`src/rtl/irq_pending_ctrl.sv`:
```
// irq_pending_ctrl: interrupt front-end ahead of an N_SRC-input priority encoder.
// It latches rising edges on the raw request lines as pending bits and shows the
// masked pending vector to the encoder. It takes the encoder result and runs a
// req/ack handshake with the CPU, clearing the serviced bit on each ack.
// Ports:
//   clk        clock, rising edge
//   rst_n      synchronous reset, active-low
//   irq_in     raw requests, edge-sensitive
//   irq_mask   per-source enable (1 = enabled)
//   pend       pending & irq_mask, combinational, feeds the encoder
//   enc_idx    encoder index of highest set pend bit
//   enc_valid  encoder valid (pend != 0)
//   irq_req    request to CPU, registered
//   irq_id     requested source id, registered, frozen while irq_req=1
//   irq_ack    CPU acknowledge, single-cycle pulse
//   busy       registered, 1 while the handshake FSM is not idle
module irq_pending_ctrl #(
  parameter int unsigned N_SRC = 4,
  parameter int unsigned IDX_W = 2
) (
  input  logic             clk,
  input  logic             rst_n,
  input  logic [N_SRC-1:0] irq_in,
  input  logic [N_SRC-1:0] irq_mask,
  output logic [N_SRC-1:0] pend,
  input  logic [IDX_W-1:0] enc_idx,
  input  logic             enc_valid,
  output logic             irq_req,
  output logic [IDX_W-1:0] irq_id,
  input  logic             irq_ack,
  output logic             busy
);

  typedef enum logic {
    IDLE = 1'b0,
    REQ  = 1'b1
  } state_e;

  state_e           state_q, state_d;
  logic [N_SRC-1:0] pending_q, pending_d;
  logic [N_SRC-1:0] prev_q;
  logic [N_SRC-1:0] rise;
  logic [N_SRC-1:0] clr;
  logic             req_q, req_d;
  logic [IDX_W-1:0] id_q, id_d;
  logic             busy_q, busy_d;

  // Handshake FSM next-state and the clear strobe for the serviced source.
  always_comb begin
    state_d = state_q;
    req_d   = req_q;
    id_d    = id_q;
    clr     = '0;
    case (state_q)
      IDLE: begin
        if (enc_valid) begin
          id_d    = enc_idx;
          req_d   = 1'b1;
          state_d = REQ;
        end
      end
      REQ: begin
        if (irq_ack) begin
          clr     = N_SRC'(1) << id_q;
          req_d   = 1'b0;
          state_d = IDLE;
        end
      end
      default: begin
        req_d   = 1'b0;
        state_d = IDLE;
      end
    endcase
    busy_d = (state_d == REQ);
  end

  // Edge capture; a new rise in the same cycle as its clear keeps the bit set.
  always_comb begin
    rise      = irq_in & ~prev_q;
    pending_d = (pending_q & ~clr) | rise;
  end

  // prev_q resets to all-ones so a line already high at release is not an edge.
  always_ff @(posedge clk) begin
    if (!rst_n) begin
      state_q   <= IDLE;
      pending_q <= '0;
      prev_q    <= '1;
      req_q     <= 1'b0;
      id_q      <= '0;
      busy_q    <= 1'b0;
    end else begin
      state_q   <= state_d;
      pending_q <= pending_d;
      prev_q    <= irq_in;
      req_q     <= req_d;
      id_q      <= id_d;
      busy_q    <= busy_d;
    end
  end

  assign pend    = pending_q & irq_mask;
  assign irq_req = req_q;
  assign irq_id  = id_q;
  assign busy    = busy_q;

endmodule
```
`config.mk`:
```
export PLATFORM = asap7
export DESIGN_NAME = irq_pending_ctrl
export DESIGN_NICKNAME = d
export VERILOG_FILES = /design/src/rtl/irq_pending_ctrl.sv
export SDC_FILE = /design/constraint.sdc
export NUM_CORES = 1
export LEC_CHECK = 0
export BUFFER_PORTS_ARGS = -buffer_cell BUFx2_ASAP7_75t_R
export CELL_PAD_IN_SITES_DETAIL_PLACEMENT = 1
export CELL_PAD_IN_SITES_GLOBAL_PLACEMENT = 1
export CORE_UTILIZATION = 36
export CORNER = TC
export DETAILED_ROUTE_END_ITERATION = 8
export GPL_TIMING_DRIVEN = 0
export PLACE_DENSITY_LB_ADDON = 0.1
export SLEW_MARGIN = 40
export SYNTH_ARGS = -nofsm -noshare
export SYNTH_HDL_FRONTEND = slang
export SYNTH_SLANG_ARGS = --single-unit
```
`constraint.sdc`:
```
# times in ps, capacitances in fF
create_clock -name clk -period 215 [get_ports clk]
set_input_delay 10.75 -clock clk [delete_from_list [all_inputs] [get_ports clk]]
set_output_delay 10.75 -clock clk [all_outputs]
set_load 1 [all_outputs]
```
# Word level (Yosys, flattened, before mapping)
# Index checks and enable logic that the tools add are counted.
# totals
regBits,12
latchBits,0
ram_bits,0
mem_bits_ro,0
in_bits,14
out_inout_bits,8
elab_cells,25
n_memories,0
# classes
addsub,0
multipliers,0
div,0
order_cmp,0
n_eq_ne,2
n_shift,1
n_mux,8
bitwise_logic,7
n_reduce_logical,2
# op_table
op,count
$and 4x4->4,3
$mux 4,2
$not 4->4,2
$mux 1,4
$ne 2x2->1 const B,2
$or 4x4->4,1
$pmux 1 s2,2
$reduce_and 2->1,2
$shl 1x2->4 const A,1
$not 1->1,1

# Logic depth before layout (Yosys ltp)
# Gate-level depths: netlist (run 1).
# logic_depth
ltp_word,6
ltp_mapped,4

# Worst setup path after synthesis (run 1)
# No wires, ideal clock.
# synth_timing
path_type,flip-flop to flip-flop
from,register id_q[0] (netlist: irq_id[0])
to,register pending_q[2]
arrival_ps,153.1
t_required_ps,208.2
setup_slack_ps,55.2
stages_incl_launch_ff,4
path_buffers,0
period_less_slack_ps,159.8
cell_sequence,DFFHQNx1 > INVx3 > OR5x1 > OA211x2
# synth_via
elab_chain_cells,6
# synth_lines
element,line_no,source
"start, declared",45,"logic [IDX_W-1:0] id_q, id_d;"
"start signal, assigned",97,id_q <= id_d;
$shl 1x2->4,64,clr = N_SRC'(1) << id_q;
$mux 4,63,if (irq_ack) begin
$mux 4,54,case (state_q)
$not 4->4,80,pending_d = (pending_q & ~clr) | rise;
$and 4x4->4,80,
$or 4x4->4,80,
"end signal, assigned",94,pending_q <= pending_d;
"end, declared",40,"logic [N_SRC-1:0] pending_q, pending_d;"
# Every way passes these cells.
# A chain may end at the register's enable or synchronous reset.

# Worst setup path in the final report (run 1)
# layout_timing
from,register id_q[0] (netlist: irq_id[0])
to,register pending_q[0]
# Same word-level chain as after synthesis.

==> run summary, run 1 <==
CP Max Fanout - 4
Most area-consuming cells after synthesis - DFFHQNx1, OA211x2, NAND2x1
Register cell area after layout - 3.50 um^2
Number of non-filler instances in the completed layout - 126
Standard-cell row count - 16
Iteration-0 DRC Markers - 5
Number of nets in the layout - 109
Worst R2R Path Depth - 3
Flip-flop and latch count after synthesis - 12
Library cell with the largest summed area after synthesis - DFFHQNx1
Number of pins with negative max-slew slack in the final report - 0
Combined area of all synthesized cells - 7.60 um^2
Floorplan die area - 43.5 um^2
Die span in y - 6.59 um
Clock period minus final worst setup slack - 168 ps
Required time at the endpoint of the critical path - 253 ps
Number of buffers added by the clock tree synthesis step - 3
Number of vias per cell - 4.69
Initial standard-cell utilization of the core - 38.8%
Share of final-layout standard cells stronger than drive strength 1 - 59.6%
Total number of vias - 591
TritonCTS sink count - 12
Number of input and output port buffers inserted - 21
Post-CTS repair timing setup buffer count - 0
Total congestion overflow after global routing - 0
Launching element type of the critical path - flop
Final design area excluding fillers - 11.2 um^2
Sequential-to-total area share from yosys stat - 46.1%
Worst reg2reg path startpoint - irq_id[0]
Number of global-route vias before repair - 660
Final Hold Viols - 0
Data arrival time at the worst-slack endpoint - 206 ps
I/O pin count - 22
Final hold slack - 6.08 ps
Hold Path Cell Cnt - 2
Nature of the critical path endpoint - flop
H-Tree Level Count - 1
Final period util - 78.4%
Endpoint of the worst hold path - pending_q[3]
Final HPWL from detailed placement - 114 um
Setup slack, reg-to-reg - 47 ps
Maximum number of pins on one net before global-route repair - 11
CTS tree - done
Post-synth net total - 72
Layout filler cell count - 163
Ratio of total power to cell area - 13,200 nW/um^2
Number of buffers added to fix hold violations after cts - 11
Number of gates given a new drive strength after cts - 0
Area taken by multi-input logic gates - 3.25 um^2
DRT antenna net count - 0
Setup repair after global routing missed its margin - false
Worst Setup Path Type - flop to flop
Routed wirelength normalized by instance count - 1.18 um
Cell with the largest stage delay on the worst path - DFFHQNx1
Instance area after placement - 10.1 um^2
Detailed Routing Iterations Pass 1 - 2
Final setup violation count - 0
Type of the tightest min-delay check - input port to flop
Clock tree root buffer cell - BUFx2
Wirelength, routed - 149 um
Maximum clock insertion buffer count - 2
Commonest cells in the netlist - DFFHQNx1, INVx1, NAND2x1
Peak supply drop - 0.00364 V
Static power due to leakage - 9.58 nW
Outcome - finished clean
Number of antenna diodes - 0
Primary flip-flop cell chosen by synthesis mapping - DFFHQNx1
Worst slew pin tran - 50.2 ps
First-pass GRT wire length - 271 um
Clock Skew - 2.72 ps
Insertion delay of the later-clocked pin in the worst-skew pair - 42 ps
Async S/R FF share, synth - 0%
Series of cell instances along the critical path - INVx3, OR5x1, OA211x2
Remaining routing DRC violations - 0
Setup TNS Final - 0 ps
Most common cell in the netlist - DFFHQNx1
# placed instances - 111
Synth-to-Final Area Change - 47.4%
Max-capacitance violation count - 0
Worst hold start - rst_n
Maximum clock frequency - 5.94 GHz
Count of yosys warnings during synthesis - 1
Cell variety after synth - 18
X dimension of the die - 6.59 um
Last weighted congestion value of the routability-driven placer - 0.467
Clock-pin slew reported for the worst setup and hold paths after clock tree synthesis - 25 ps
Average cell area after synthesis - 0.131 um^2
RR Endpoint - pending_q[0]
Core area - 19.6 um^2
Post-Synthesis Cells - 58
Worst path max stage delay - 72 ps
Top cell type's share of synthesized area - 46.1%
Worst slew margin relative to its limit - 84.3%
Global-route usage over all layers - 5.19%
[routing by layer]
layer	up-vias	track usage, %	wire (um)
M6	0	0	0
M4	18	2.77	10
M3	29	9.73	69
M1	257	-	-
M7	-	0	0
M5	0	3.25	12
M2	287	9.89	57
[how the worst max path moves through the flow]
stage | start | end | slack (ps) | depth (start not counted)
global placement | irq_id[0] | pending_q[0] | 51 | 3
finish | irq_id[0] | pending_q[0] | 47 | 3
global route | irq_id[0] | pending_q[0] | 43 | 3
detailed placement | irq_id[0] | pending_q[2] | 51 | 3
floorplan | irq_id[0] | pending_q[2] | 55 | 3
CTS | irq_id[0] | pending_q[2] | 47 | 3
[worst max-delay path, delay by kind of cell, from the launching register on]
family / cells / cell delay [ps]
compound gates: 1 / 36
buf+inv: 1 / 12
flops: 1 / 72
simple gates: 1 / 43
[state kept, by name, summed over array words and instances, names as in the netlist]
| signal | count |
|---|---|
| prev_q | 4 |
| busy | 1 |
| irq_req | 1 |
| pending_q | 4 |
| irq_id | 2 |
[power breakdown]
group / leakage (nW) / internal, mW / switching [mW]
sequential: 2.70 / 0.0700 / 0.00271
combinational: 6.53 / 0.0165 / 0.0118
clock: 0.341 / 0.0228 / 0.0236
total: 9.58 / 0.109 / 0.0381
[cells by family (layout without fill, tap and decap cells)]
logic type / Yosys count / count (layout) / synth area share, %
AO/OA/AOI/OAI: 10 / 10 / 14.2
flip-flops: 12 / 12 / 46.1
AND/OR/NAND/NOR: 21 / 21 / 28.6
buffers and inverters: 15 / 51 / 11.1
[stage by stage]
step           util [%]  setup slack (ps)  total power [mW]
6_report           57.1              46.5             0.147
5_1_grt            57.1              43.3             0.152
4_1_cts            57.1              46.6             0.148
3_5_place_dp       51.3              50.9             0.101
3_3_place_gp       51.3              51.0             0.100
2_1_floorplan         -              55.2            0.0910
[area by class of cell]
cell class / count / area share [%]
Inverter: 13 / 5.47
Timing Repair Buffer: 32 / 20.8
Buffer: 2 / 2.08
Sequential cell: 12 / 31.3
Tap cell: 32 / 8.33
Clock buffer: 4 / 2.99
Multi-Input combinational cell: 31 / 29.0
[layout by cell type (no fill, tap or decap), drive strengths merged]
cell type and n:
AND2 8, AND3 1, AO21 2, BUF 38, DFFHQN 12, INV 13
NAND2 7, NOR2 1, OA21 2, OA211 5, OAI21 1, OR4 1
OR5 3
Power figures use the tool's default switching activity.
==> inputs of run 2 (changes only) <==
- CORE_UTILIZATION: 36 -> 32
- clock period: 215 -> 145 ps (I/O delays scaled with it)
==> run 2 against run 1 <==
The flow now finishes with violations (negative setup slack). Final cell count up 6.3%. Setup slack worse by 67 ps. First-iteration DRC count grew to 3.4 times the previous value. Utilization is 3.0 points lower. Critical endpoint unchanged. Largest power group unchanged.
==> run summary, run 2 (synthesis gave the netlist of run 1 again) <==
Number of global-route vias before repair - 680
Number of buffers added by the clock tree synthesis step - 3
Final design area excluding fillers - 11.9 um^2
CP Max Fanout - 4
Instance area after placement - 10.1 um^2
Synth-to-Final Area Change - 57.2%
Insertion delay of the later-clocked pin in the worst-skew pair - 40 ps
Number of vias per cell - 4.64
Total number of vias - 622
Final period util - 114%
Worst Setup Path Type - flop to flop
CTS tree - done
Final standard cell utilization of the core - 54.1%
Final HPWL from detailed placement - 114 um
Violated checks - negative setup slack
Setup repair after global routing missed its margin - true
Wirelength, routed - 157 um
Final Hold Viols - 0
Clock-pin slew reported for the worst setup and hold paths after clock tree synthesis - 22 ps
Outcome - finished with violations
Net switching component of the power - 0.0535 mW
Maximum clock insertion buffer count - 2
Fraction of power consumed by combinational cells - 23.7%
Total power - 0.209 mW
Switching part of the total power - 25.6%
Ratio of total power to cell area - 17,500 nW/um^2
Max-capacitance violation count - 0
Setup slack, reg-to-reg - -21 ps
Worst slew pin tran - 46.3 ps
Static power due to leakage - 11.1 nW
Clock period minus final worst setup slack - 166 ps
Most frequent cells in the layout - BUFx2, BUFx3, DFFHQNx1, INVx1, NAND2x1
TritonCTS sink count - 12
X dimension of the die - 6.87 um
Maximum clock frequency - 6.03 GHz
Floorplan die area - 47.2 um^2
Nature of the critical path endpoint - flop
Number of input and output port buffers inserted - 21
Global-route usage over all layers - 4.53%
First-pass GRT wire length - 274 um
Pint - 0.156 mW
Number of nets in the layout - 116
Min setup slack post-route - -20.9 ps
Clock Skew - 2.46 ps
Required time at the endpoint of the critical path - 181 ps
Number of antenna diodes - 0
Final setup violation count - 13
Most common library cell in the layout ignoring fill and taps - BUFx2
Routed wirelength normalized by instance count - 1.17 um
Type of the tightest min-delay check - input port to flop
Launching element type of the critical path - flop
Share of final-layout standard cells stronger than drive strength 1 - 63.0%
Core area - 22.1 um^2
Detailed Routing Iterations Pass 1 - 2
Register share of total power - 51.6%
Initial standard-cell utilization of the core - 34.4%
Number of pins with negative max-slew slack in the final report - 0
Place WS - -18.2 ps
Worst slew margin relative to its limit - 85.5%
Last weighted congestion value of the routability-driven placer - 0.487
Total congestion overflow after global routing - 0
Clock tree root buffer cell - BUFx2
Share of power burned in the clock network - 24.7%
Iteration-0 DRC Markers - 17
Maximum number of pins on one net before global-route repair - 11
H-Tree Level Count - 1
Setup TNS Final - -108 ps
Peak supply drop - 0.00513 V
Remaining routing DRC violations - 0
I/O pin count - 22
Layout filler cell count - 183
Standard-cell row count - 17
Die span in y - 6.87 um
DRT antenna net count - 0
Data arrival time at the worst-slack endpoint - 202 ps
[run 2: cell count changes in the layout (fill, tap and decap cells not counted), sizes merged]
cell  previous run  this run
BUF             38        44
[run 2: area by class of cell]
cell class                      instances  area [um^2]  area share [%]
Tap cell                               34        0.991            8.30
Clock buffer                            3        0.219            1.83
Sequential cell                        12         3.50            29.3
Inverter                               13        0.642            5.37
Multi-Input combinational cell         31         3.25            27.2
Timing Repair Buffer                   39         3.05            25.5
Buffer                                  2        0.292            2.44
[run 2: path summary, 6_finish.rpt]
path,cells after the start,startpoint,end
max,3,irq_id[0],pending_q[0]
min,2,rst_n,irq_id[1]
max reg2reg,3,irq_id[0],pending_q[0]
min reg2reg,2,pending_q[3],pending_q[3]
[run 2: layer usage]
layer	track usage (%)	vias up	wire length [um]	share of wire, %
M1	-	270	-	-
M2	9.02	312	64	41
M3	8.32	26	75	48
M4	2.06	14	8	5.1
M5	2.89	0	9	5.7
M6	0	0	0	0
M7	0	-	0	0
[run 2: per-stage QoR]
step | hold slack [ps] | cells
finish | 4.86 | 134
global route | 3.04 | 134
detailed placement | 30.9 | 113
global placement | 31.0 | 113
CTS | 4.04 | 130
floorplan | 10.7 | 58
[run 2: what timing repair did]
| item | 4_1_cts | 5_1_grt |
|---|---|---|
| hold buffers | 11 | 0 |
| endpoints found under the hold margin | 7 | 0 |
| pin swaps | 8 | 3 |
| setup endpoints to repair | 13 | 14 |
| gates resized for setup | 8 | 2 |
| setup buffers | 3 | 4 |
[run 2: power by group through the flow]
stage          registers, mW  clock network, mW  logic (mW)
2_1_floorplan          0.111                  0      0.0237
3_3_place_gp           0.112                  0      0.0370
3_5_place_dp           0.112                  0      0.0374
4_1_cts                0.108             0.0527      0.0467
5_1_grt                0.108             0.0561      0.0524
6_report               0.108             0.0517      0.0496
[run 2: worst max-delay path, stage by stage, from the launching register on]
cell and delay [ps]:
DFFHQNx1 69, INVx3 13, OR5x1 43, OA211x2 36
==> inputs of run 3 (changes only) <==
- CELL_PAD_IN_SITES_DETAIL_PLACEMENT: 1 -> 0
==> run 3 against run 2 <==
The run still ends with negative setup slack unresolved. Critical path depth is the same. Total power up 0.13%. Hold slack better by 0.51 ps. Clock power about the same. First-iteration DRC count shrank 76%. Utilization grew 0.13 points. Register-to-register slack barely moved. Non-clock buffer count did not move. Highest routed layer unchanged.
==> run summary, run 3 (synthesis gave the netlist of run 1 again) <==
Clock-pin slew reported for the worst setup and hold paths after clock tree synthesis - 22 ps
Worst Setup Path Type - flop to flop
Clock period minus final worst setup slack - 166 ps
Place WS - -18.7 ps
Static power due to leakage - 11.1 nW
Routed wirelength normalized by instance count - 1.04 um
Nature of the critical path endpoint - flop
Total congestion overflow after global routing - 0
Register cell area after layout - 3.50 um^2
Maximum number of pins on one net before global-route repair - 11
RR Endpoint - pending_q[0]
Outcome - finished with violations
Remaining routing DRC violations - 0
Iteration-0 DRC Markers - 4
Insertion delay of the later-clocked pin in the worst-skew pair - 40 ps
Worst slew margin relative to its limit - 85.3%
TritonCTS sink count - 12
Detailed Routing Iterations Pass 1 - 4
Floorplan die area - 47.2 um^2
Core area - 22.1 um^2
Worst reg2reg path startpoint - irq_id[0]
Global-route usage over all layers - 4.02%
Destination of the critical timing path - pending_q[0]
Total number of cells along the worst setup path - 3
Most frequent cells in the layout - BUFx2, DFFHQNx1, BUFx3, INVx1, NAND2x1
Synth-to-Final Area Change - 57.6%
Peak supply drop - 0.00515 V
Critical path origin - irq_id[0]
Die span in y - 6.87 um
Launching element type of the critical path - flop
Number of vias per cell - 4.40
X dimension of the die - 6.87 um
Series of cell instances along the critical path - INVx3, OR5x1, OA211x2
CTS tree - done
Number of global-route vias before repair - 645
Final setup violation count - 14
Area taken by multi-input logic gates - 3.25 um^2
Number of buffers added by the clock tree synthesis step - 3
Min setup slack post-route - -20.9 ps
CP Max Fanout - 4
Worst path max stage delay - 70 ps
Share of final-layout standard cells stronger than drive strength 1 - 63.0%
Worst slew pin tran - 47.0 ps
Total number of vias - 590
Total power - 0.210 mW
Buffers plus inverters on the worst setup path - 1
Initial standard-cell utilization of the core - 34.4%
Number of antenna diodes - 0
Number of non-filler instances in the completed layout - 134
I/O pin count - 22
Critical path's top delay family - flip-flops
Wirelength, routed - 140 um
Setup repair after global routing missed its margin - true
Ratio of total power to cell area - 17,500 nW/um^2
Most common library cell in the layout ignoring fill and taps - BUFx2
Final HPWL from detailed placement - 106 um
Clock Skew - 2.15 ps
Setup TNS Final - -97.2 ps
Type of the tightest min-delay check - input port to flop
# placed instances - 113
Maximum clock frequency - 6.03 GHz
Number of pins with negative max-slew slack in the final report - 0
Maximum clock insertion buffer count - 2
Final period util - 114%
Last weighted congestion value of the routability-driven placer - 0.487
Required time at the endpoint of the critical path - 181 ps
Standard-cell row count - 17
Clock tree root buffer cell - BUFx2
Data arrival time at the worst-slack endpoint - 202 ps
Violated checks - negative setup slack
Max-capacitance violation count - 0
Final Hold Viols - 0
Setup slack, reg-to-reg - -21 ps
First-pass GRT wire length - 253 um
Layout filler cell count - 135
DRT antenna net count - 0
Cell with the largest stage delay on the worst path - DFFHQNx1
H-Tree Level Count - 1
Number of nets in the layout - 116
Number of input and output port buffers inserted - 21
Worst R2R Path Depth - 3
run 3: cell types whose count changed in the layout (fill, tap and decap cells not counted):
cell and change:
BUFx2 +1, BUFx3 -2, BUFx6f +1, INVx2 +1, INVx3 -1
run 3: where the power goes:
part / switching [mW] / total (mW) / internal (mW)
clock network: 0.0306 / 0.0520 / 0.0214
registers: 0.00394 / 0.108 / 0.104
logic: 0.0189 / 0.0497 / 0.0308
run 3: routing by layer:
metal | track usage (%) | wire (um) | vias to the layer above
M3 | 7.01 | 60 | 28
M2 | 8.75 | 62 | 282
M1 | - | - | 270
M6 | 0 | 0 | 0
M4 | 2.23 | 9 | 10
M7 | 0 | 0 | -
M5 | 1.84 | 7 | 0
run 3: worst min-delay path by stage:
stage	slack, ps	depth (start not counted)	endpoint	startpoint
after global routing	4	2	pending_q[3]	rst_n
after detailed placement	31	3	prev_q[0]	irq_in[0]
after global placement	31	3	prev_q[2]	irq_in[2]
after CTS	5	2	irq_id[1]	rst_n
final	5	2	irq_id[1]	rst_n
after floorplan	11	2	prev_q[0]	irq_in[0]
run 3: per-stage QoR:
| stage | hold WS [ps] | cell area [um^2] | utilization (%) |
|---|---|---|---|
| floorplan | 10.7 | 7.60 | - |
| global placement | 31.0 | 10.1 | 45.9 |
| detailed placement | 30.9 | 10.1 | 45.9 |
| CTS | 5.18 | 11.8 | 53.6 |
| global route | 4.03 | 12.0 | 54.3 |
| finish | 5.37 | 12.0 | 54.3 |
run 3: cell type report:
class / instances / area share (%)
multi-input cells: 31 / 27.2
flip-flops and latches: 12 / 29.2
repair buffers: 39 / 25.8
well taps: 34 / 8.28
inverters: 13 / 5.24
plain buffers: 2 / 2.44
clock buffers: 3 / 1.83
run 3: timing repair:
action	CTS	global route
setup endpoints to repair	13	16
setup buffers	6	1
resized for setup	8	2
hold buffers	11	0
pin swaps	8	5
endpoints found under the hold margin	7	0
